===== config.mk =====
export PLATFORM = asap7
export DESIGN_NAME = row_partial_accumulator_flat
export DESIGN_NICKNAME = d
export VERILOG_FILES = /design/src/rtl/row_partial_accumulator_pkg.sv /design/src/rtl/row_partial_accumulator_if.sv /design/src/rtl/adder_subtractor_with_start.sv /design/src/rtl/partial_sum_fifo.sv /design/src/rtl/row_partial_accumulator.sv /design/src/flat_wrapper.sv
export SDC_FILE = /design/constraint.sdc
export NUM_CORES = 2
export LEC_CHECK = 0
export ABC_AREA = 1
export BUFFER_PORTS_ARGS = -buffer_cell BUFx2_ASAP7_75t_R
export CAP_MARGIN = 40
export CORE_ASPECT_RATIO = 1.25
export CORE_MARGIN = 3
export CORE_UTILIZATION = 35
export CORNER = BC
export DETAILED_ROUTE_END_ITERATION = 6
export MAX_ROUTING_LAYER = M5
export PLACE_DENSITY_LB_ADDON = 0.2
export SLEW_MARGIN = 25
export SYNTH_ARGS = -nofsm -noshare
export SYNTH_HDL_FRONTEND = slang
export SYNTH_HIERARCHICAL = 1
export SYNTH_MINIMUM_KEEP_SIZE = 0
export SYNTH_SLANG_ARGS = --single-unit
export TNS_END_PERCENT = 50

===== constraint.sdc =====
# times in ps, capacitances in fF
create_clock -name clk -period 3000 [get_ports clk]
set_clock_uncertainty 15 [all_clocks]
set_input_delay 900 -clock clk [delete_from_list [all_inputs] [get_ports clk]]
set_output_delay 900 -clock clk [all_outputs]
set_load 5 [all_outputs]

===== src/rtl/row_partial_accumulator_pkg.sv =====
// rtl/row_partial_accumulator_pkg.sv - shared constants and FSM state type for the row accumulator
package row_partial_accumulator_pkg;

  localparam int FP_W           = 32;
  localparam int FIFO_DEPTH_DEF = 4;
  localparam int CW_DEF         = 8;

  typedef enum logic [2:0] {
    ST_IDLE,
    ST_LOAD,
    ST_ISSUE,
    ST_WAIT,
    ST_EMIT
  } state_t;

endpackage


===== src/rtl/row_partial_accumulator_if.sv =====
// rtl/row_partial_accumulator_if.sv - partial-sum input and row-result output bundle
interface row_partial_accumulator_if;
  import row_partial_accumulator_pkg::*;

  logic [FP_W-1:0] partial_in;
  logic            partial_valid;
  logic [FP_W-1:0] row_sum;
  logic            row_valid;

  modport master (
    output partial_in,
    output partial_valid,
    input  row_sum,
    input  row_valid
  );

  modport slave (
    input  partial_in,
    input  partial_valid,
    output row_sum,
    output row_valid
  );

endinterface


===== src/rtl/adder_subtractor_with_start.sv =====
// rtl/adder_subtractor_with_start.sv - two-cycle IEEE-754 single add/sub with start/finish handshake
module adder_subtractor_with_start
  import row_partial_accumulator_pkg::*;
(
  input  logic            clk,
  input  logic            rst,
  input  logic            start_i,
  input  logic            enable_i,
  input  logic            mode_i,
  input  logic [FP_W-1:0] a_i,
  input  logic [FP_W-1:0] b_i,
  output logic [FP_W-1:0] result_o,
  output logic            finish_o
);

  logic [FP_W-1:0] a_q, b_q, result_q;
  logic            pend_q, finish_q;

  // Round-to-nearest-even add of two singles; subtraction is done by flipping b's sign.
  function automatic logic [31:0] fp_add(input logic [31:0] a, input logic [31:0] b);
    logic [31:0] l, s;
    logic [8:0]  el, es, d, e;
    logic [26:0] ml, ms, sh;
    logic [27:0] sum;
    logic [24:0] mr;
    logic [23:0] mant;
    logic        rnd;
    if (a[30:23] == 8'hFF || b[30:23] == 8'hFF) begin
      if (a[30:23] == 8'hFF && a[22:0] != '0) return a | 32'h0040_0000;
      if (b[30:23] == 8'hFF && b[22:0] != '0) return b | 32'h0040_0000;
      if (a[30:23] == 8'hFF && b[30:23] == 8'hFF && a[31] != b[31]) return 32'h7FC0_0000;
      return (a[30:23] == 8'hFF) ? a : b;
    end
    if (a[30:0] < b[30:0]) begin
      l = b; s = a;
    end else begin
      l = a; s = b;
    end
    el = (l[30:23] == 8'd0) ? 9'd1 : {1'b0, l[30:23]};
    es = (s[30:23] == 8'd0) ? 9'd1 : {1'b0, s[30:23]};
    ml = {l[30:23] != 8'd0, l[22:0], 3'b000};
    ms = {s[30:23] != 8'd0, s[22:0], 3'b000};
    d  = el - es;
    if (d >= 9'd27) begin
      sh = {26'd0, ms != '0};
    end else begin
      sh = ms >> d;
      sh[0] = sh[0] | (|(ms << (9'd27 - d)));
    end
    e = el;
    if (l[31] == s[31]) begin
      sum = {1'b0, ml} + {1'b0, sh};
      if (sum[27]) begin
        sum = {1'b0, sum[27:2], sum[1] | sum[0]};
        e   = e + 9'd1;
      end
    end else begin
      sum = {1'b0, ml - sh};
      if (sum == '0) return 32'h0000_0000;
      for (int i = 0; i < 27; i++) begin
        if (!sum[26] && e > 9'd1) begin
          sum = sum << 1;
          e   = e - 9'd1;
        end
      end
    end
    rnd = sum[2] & (sum[1] | sum[0] | sum[3]);
    mr  = {1'b0, sum[26:3]} + {24'd0, rnd};
    if (mr[24]) begin
      mant = mr[24:1];
      e    = e + 9'd1;
    end else begin
      mant = mr[23:0];
    end
    if (e >= 9'd255) return {l[31], 8'hFF, 23'd0};
    return {l[31], mant[23] ? e[7:0] : 8'd0, mant[22:0]};
  endfunction

  // Capture operands on start, compute and raise finish one cycle later.
  always_ff @(posedge clk or posedge rst) begin
    if (rst) begin
      a_q      <= '0;
      b_q      <= '0;
      result_q <= '0;
      pend_q   <= 1'b0;
      finish_q <= 1'b0;
    end else begin
      finish_q <= 1'b0;
      if (start_i && enable_i) begin
        a_q    <= a_i;
        b_q    <= {b_i[31] ^ mode_i, b_i[30:0]};
        pend_q <= 1'b1;
      end else if (pend_q) begin
        result_q <= fp_add(a_q, b_q);
        finish_q <= 1'b1;
        pend_q   <= 1'b0;
      end
    end
  end

  assign result_o = result_q;
  assign finish_o = finish_q;

endmodule


===== src/rtl/partial_sum_fifo.sv =====
// rtl/partial_sum_fifo.sv - synchronous partial-sum FIFO, push allowed when full if popping
module partial_sum_fifo
  import row_partial_accumulator_pkg::*;
#(
  parameter int DEPTH = FIFO_DEPTH_DEF,
  parameter int W     = FP_W
) (
  input  logic         clk,
  input  logic         rst,
  input  logic         push_i,
  input  logic         pop_i,
  input  logic [W-1:0] wdata_i,
  output logic [W-1:0] rdata_o,
  output logic         full_o,
  output logic         empty_o
);

  localparam int AW = $clog2(DEPTH);

  logic [W-1:0]  mem_q [DEPTH];
  logic [AW-1:0] wr_ptr_q, wr_ptr_d, rd_ptr_q, rd_ptr_d;
  logic [AW:0]   count_q, count_d;

  // Pointers wrap naturally because DEPTH is a power of two.
  assign wr_ptr_d = push_i ? wr_ptr_q + 1'b1 : wr_ptr_q;
  assign rd_ptr_d = pop_i  ? rd_ptr_q + 1'b1 : rd_ptr_q;
  assign count_d  = count_q + {{AW{1'b0}}, push_i} - {{AW{1'b0}}, pop_i};

  assign rdata_o = mem_q[rd_ptr_q];
  assign full_o  = (count_q == (AW+1)'(DEPTH));
  assign empty_o = (count_q == '0);

  // Storage array: data only, no reset needed since occupancy gates reads.
  always_ff @(posedge clk) begin
    if (push_i) mem_q[wr_ptr_q] <= wdata_i;
  end

  // Pointer and occupancy registers.
  always_ff @(posedge clk or posedge rst) begin
    if (rst) begin
      wr_ptr_q <= '0;
      rd_ptr_q <= '0;
      count_q  <= '0;
    end else begin
      wr_ptr_q <= wr_ptr_d;
      rd_ptr_q <= rd_ptr_d;
      count_q  <= count_d;
    end
  end

endmodule


===== src/rtl/row_partial_accumulator.sv =====
// rtl/row_partial_accumulator.sv - accumulates per-row partial sums; ROW_ACC_OVERFLOW_EN enables sticky overflow flag
module row_partial_accumulator
  import row_partial_accumulator_pkg::*;
#(
  parameter int FIFO_DEPTH = FIFO_DEPTH_DEF,
  parameter int CW         = CW_DEF
) (
  input  logic                       clk,
  input  logic                       rst,
  input  logic [CW-1:0]              num_chunks,
  row_partial_accumulator_if.slave   bus,
  output logic                       busy,
  output logic                       overflow
);

  logic            fifo_push, fifo_pop, fifo_full, fifo_empty;
  logic [FP_W-1:0] fifo_rdata;
  logic            add_start, add_finish;
  logic [FP_W-1:0] add_result;

  state_t          state_q, state_d;
  logic [FP_W-1:0] operand_q, operand_d;
  logic [FP_W-1:0] acc_q, acc_d;
  logic [FP_W-1:0] row_sum_q, row_sum_d;
  logic [CW-1:0]   cnt_q, cnt_d;
  logic [CW-1:0]   target_q, target_d;
  logic [CW-1:0]   first_target;
  logic            row_valid_q, row_valid_d;

  // The FIFO only drains while idle, so a full FIFO accepts a new partial only on that cycle.
  assign fifo_pop     = (state_q == ST_IDLE) && !fifo_empty;
  assign fifo_push    = bus.partial_valid && (!fifo_full || fifo_pop);
  assign first_target = (num_chunks == '0) ? CW'(1) : num_chunks;

  partial_sum_fifo #(
    .DEPTH (FIFO_DEPTH),
    .W     (FP_W)
  ) u_fifo (
    .clk     (clk),
    .rst     (rst),
    .push_i  (fifo_push),
    .pop_i   (fifo_pop),
    .wdata_i (bus.partial_in),
    .rdata_o (fifo_rdata),
    .full_o  (fifo_full),
    .empty_o (fifo_empty)
  );

  adder_subtractor_with_start u_add (
    .clk      (clk),
    .rst      (rst),
    .start_i  (add_start),
    .enable_i (1'b1),
    .mode_i   (1'b0),
    .a_i      (acc_q),
    .b_i      (operand_q),
    .result_o (add_result),
    .finish_o (add_finish)
  );

  // Next-state and datapath updates; the first chunk of a row is copied, never added to 0.0.
  always_comb begin
    state_d     = state_q;
    operand_d   = operand_q;
    acc_d       = acc_q;
    cnt_d       = cnt_q;
    target_d    = target_q;
    row_sum_d   = row_sum_q;
    row_valid_d = 1'b0;
    add_start   = 1'b0;
    case (state_q)
      ST_IDLE: begin
        if (!fifo_empty) begin
          operand_d = fifo_rdata;
          state_d   = ST_LOAD;
        end
      end
      ST_LOAD: begin
        if (cnt_q == '0) begin
          acc_d    = operand_q;
          cnt_d    = CW'(1);
          target_d = first_target;
          state_d  = (first_target == CW'(1)) ? ST_EMIT : ST_IDLE;
        end else begin
          state_d = ST_ISSUE;
        end
      end
      ST_ISSUE: begin
        add_start = 1'b1;
        state_d   = ST_WAIT;
      end
      ST_WAIT: begin
        if (add_finish) begin
          acc_d   = add_result;
          cnt_d   = cnt_q + CW'(1);
          state_d = (cnt_q + CW'(1) == target_q) ? ST_EMIT : ST_IDLE;
        end
      end
      ST_EMIT: begin
        row_sum_d   = acc_q;
        row_valid_d = 1'b1;
        cnt_d       = '0;
        state_d     = ST_IDLE;
      end
      default: state_d = ST_IDLE;
    endcase
  end

  // FSM and datapath registers.
  always_ff @(posedge clk or posedge rst) begin
    if (rst) begin
      state_q     <= ST_IDLE;
      operand_q   <= '0;
      acc_q       <= '0;
      cnt_q       <= '0;
      target_q    <= '0;
      row_sum_q   <= '0;
      row_valid_q <= 1'b0;
    end else begin
      state_q     <= state_d;
      operand_q   <= operand_d;
      acc_q       <= acc_d;
      cnt_q       <= cnt_d;
      target_q    <= target_d;
      row_sum_q   <= row_sum_d;
      row_valid_q <= row_valid_d;
    end
  end

`ifdef ROW_ACC_OVERFLOW_EN
  logic drop;
  logic overflow_q;

  assign drop = bus.partial_valid && fifo_full && !fifo_pop;

  // Sticky record of any partial lost to a full FIFO.
  always_ff @(posedge clk or posedge rst) begin
    if (rst) overflow_q <= 1'b0;
    else     overflow_q <= overflow_q | drop;
  end

  assign overflow = overflow_q;
`else
  assign overflow = 1'b0;
`endif

  assign bus.row_sum   = row_sum_q;
  assign bus.row_valid = row_valid_q;
  assign busy          = (state_q != ST_IDLE) || !fifo_empty;

endmodule

===== src/flat_wrapper.sv =====
// flat-port wrapper written by rule: the top's interface ports become plain ports
module row_partial_accumulator_flat import row_partial_accumulator_pkg::*;
#(
  parameter int FIFO_DEPTH = FIFO_DEPTH_DEF,
  parameter int CW         = CW_DEF
)
  (clk, rst, num_chunks, busy, overflow, bus_partial_in, bus_partial_valid, bus_row_sum, bus_row_valid);
  row_partial_accumulator_if bus_i ();
  input  logic clk;
  input  logic rst;
  input  logic [CW-1:0] num_chunks;
  output logic busy;
  output logic overflow;
  input wire logic [$bits(bus_i.partial_in)-1:0] bus_partial_in;
  input wire logic [$bits(bus_i.partial_valid)-1:0] bus_partial_valid;
  output wire logic [$bits(bus_i.row_sum)-1:0] bus_row_sum;
  output wire logic [$bits(bus_i.row_valid)-1:0] bus_row_valid;
  assign bus_i.partial_in = bus_partial_in;
  assign bus_i.partial_valid = bus_partial_valid;
  assign bus_row_sum = bus_i.row_sum;
  assign bus_row_valid = bus_i.row_valid;
  row_partial_accumulator #(.FIFO_DEPTH(FIFO_DEPTH), .CW(CW)) u_core (.clk(clk), .rst(rst), .num_chunks(num_chunks), .bus(bus_i), .busy(busy), .overflow(overflow));
endmodule

==> impl_metrics.tcl <==
set metrics [dict create \
    critical_path.most_common_cell "NAND2x1" \
    hp-class "register to register" \
    multi_input_area_um2 486 \
    hpwlAfterDp_mm 14.3 \
    vias 49354 \
    track_usage_pct 10.3 \
    area_delta_synth_final_pct 7.10 \
    finalMaxSlewViolations 0 \
    cts_tree "built" \
    crit_type "register to register" \
    via_per_inst 7.01 \
    endpoint "u_core/u_add/result_o[25]" \
    initial_utilization_pct 35.2 \
    grt_pass1_vias 44570 \
    root_buffer "BUFx16f" \
    worstSkewPairLatency_ps 65 \
    dr_wl_m4_um 709 \
    pin_count 78 \
    yosys_warnings 35 \
    post_route_cells_drive_above_1_share_pct 25.8 \
    m3_length_mm 9.66 \
    ys_seq_area_share_pct 17.7 \
    post-route-period-util_pct 96.7 \
    cts_sinks 349 \
    finalNetCount 6629 \
    ys.flop_type "DFFASRHQNx1" \
    start_kind "register" \
    syn_area_um2 683 \
    synth.top_cell.area_share_pct 12.3 \
    max_cap_violations 0 \
    wirelength_mm 17.1 \
    max_freq_mhz 345 \
    crit_slowest_cell "DFFASRHQNx1" \
    yosysMostFrequentCell "NOR2x1" \
    grt_max_degree 79 \
    stdcell_count 7038 \
    avgSynthCellArea_um2 0.112 \
    hold_violations 0 \
    final_area_um2 732 \
    end_kind "register" \
    grt_pass1_wl_mm 25.7 \
    synth_area_leaders "DFFASRHQNx1 12%, NOR2x1 12%, OAI21x1 10%, NAND2x1 9.0%, AO21x1 7.1%" \
    ant_nets 0 \
    cpPeakStageDelay_ps 46 \
    synth_largest_area_cell "DFFASRHQNx1" \
    slew_headroom_pct 36.3 \
    clock_path_buffers 3 \
    synth.distinct_cells 62 \
    hold_ws_ps 23.4 \
    syn_inst 6101 \
    num_rows 182 \
    holdBufCountCts 0 \
    synth-seq-cells 349 \
    synthTopCellsByCount "912 x NOR2x1, 798 x INVx1, 702 x NAND2x1" \
    coreArea_mm2 0.00194 \
    routedWlPerCell_um 2.43 \
    worstMarginPinSlew_ps 204 \
    r2r_start "u_core/u_add/a_q[26]" \
    drc_errors 0 \
    crit_required_ps 3031 \
    die_h_um 55.4 \
    reg2reg_slack_ps 99 \
    worstPathArrival_ps 2932 \
    drt_iter0_markers 683 \
    status "finished clean" \
    n_fill_cell 10136 \
    crit_fanout 21 \
    synthArstFlopShare_pct 63.3 \
    place.gp.congestion 0.667 \
    setup_viol 0 \
    highest_layer "M5" \
    cts_buffers 17 \
    firstDrtPassIters 5 \
    min_period_ps 2901 \
    regArea_um2 121 \
    critPathLaunch "u_core/u_add/a_q[26]" \
    wl_m2_mm 6.47 \
    die_w_um 45.5 \
    n_antenna_cell 0 \
    place_area_um2 705 \
    rr_worst_depth 170 \
    htreeDepth 1 \
    overflow 0 \
    dp.cells 6845 \
    dieArea_mm2 0.00252 \
    clk_pin_slew_ps 19 \
    io_buffers 76 \
    r2r-end "u_core/u_add/result_o[25]" \
]
[metrics by stage]
step / worst slack [ps] / TNS, ps / utilization [%]
4_1_cts: 2.11 / 0 / 37.0
3_5_place_dp: -150 / -4086 / 36.3
2_1_floorplan: 84.9 / 0 / -
5_1_grt: -8.44 / -136 / 37.7
3_3_place_gp: -133 / -3516 / 36.1
6_report: 98.5 / 0 / 37.7
[critical path: cells and delay by family, from the launching register on]
| family | cells | cell delay (ps) |
|---|---|---|
| AO/OA/AOI/OAI | 43 | 675 |
| XOR/XNOR | 14 | 413 |
| buffers and inverters | 30 | 519 |
| flip-flops | 1 | 46 |
| AND/OR/NAND/NOR | 83 | 1132 |
[state kept, by name (all words and copies together) (netlist names)]
register,cells
u_core/cnt_q,8
u_core/u_add/finish_o,1
u_core/u_fifo/wr_ptr_q,2
u_core/u_fifo/rd_ptr_q,2
u_core/operand_q,32
u_core/acc_q,32
u_core/bus.row_valid,1
u_core/u_add/pend_q,1
u_core/u_fifo/count_q,3
u_core/u_add/result_o,32
u_core/u_add/b_q,32
u_core/bus.row_sum,32
u_core/u_add/a_q,32
u_core/target_q,8
u_core/u_fifo/mem_q,128
u_core/state_q,3
[repair_timing]
| item | in CTS | in global routing |
|---|---|---|
| pin swaps | 15 | 75 |
| setup endpoints to repair | 31 | 31 |
| gates cloned | 1 | 0 |
| resized for setup | 3 | 35 |
| setup buffers | 33 | 126 |
[area by class of cell]
class                      instances  area share, %
inverter                         868           5.43
timing repair inverter             1         0.0139
tie                              224           1.34
clock inverter                     9          0.149
clock buffer                      20           1.05
sequential                       349           16.5
tap                              456           1.82
multi-input combinational       4569           66.4
timing repair buffer             542           7.29
[cell families (layout without fill, tap and decap cells)]
| family | Yosys count | count (layout) | share of synthesized area (%) |
|---|---|---|---|
| xor gates and xnor gates | 244 | 244 | 5.74 |
| and+or+nand+nor | 2583 | 2583 | 37.9 |
| AOI/OAI and AO/OA | 1723 | 1723 | 26.7 |
| adders and majority gates | 19 | 19 | 0.514 |
| other | 4 | 224 | 0.0256 |
| DFF | 349 | 349 | 17.7 |
| buffers and inverters | 1179 | 1440 | 11.4 |
[how the worst min path moves through the flow]
stage	startpoint	end	slack, ps	cells past startpoint
floorplan	u_core/u_add/result_o[29]	u_core/u_add/result_o[29]	22	1
global placement	u_core/u_add/result_o[29]	u_core/u_add/result_o[29]	23	1
detailed placement	u_core/u_add/result_o[29]	u_core/u_add/result_o[29]	23	1
CTS	u_core/u_add/result_o[29]	u_core/u_add/result_o[29]	23	1
global route	u_core/u_add/result_o[29]	u_core/u_add/result_o[29]	24	1
finish	u_core/u_add/result_o[29]	u_core/u_add/result_o[29]	23	1
[layout by cell type, fill, tap and decap left out, types with 142 or more instances in the layout]
master / synthesis / layout
NOR2x1: 912 / 905
INVx1: 798 / 792
DFFASRHQNx1: 221 / 221
NAND2x1: 702 / 688
NAND3x1: 214 / 213
BUFx3: 58 / 389
NAND2x2: 128 / 142
OAI21x1: 610 / 610
AND2x2: 259 / 258
AO21x1: 551 / 551
TIEHIx1: 3 / 222
XOR2x2: 195 / 195
AOI21x1: 311 / 311
OA21x2: 181 / 181
[per-layer routing]
layer	vias up	global-route usage (%)
M2	27882	16.9
M6	0	-
M3	1271	18.8
M1	20087	-
M4	114	0.838
M5	0	0.937
M7	-	-
Power is left out: the tool's default activity adds up to more than one toggle a clock period on the data nets, which glitch-free logic cannot reach.
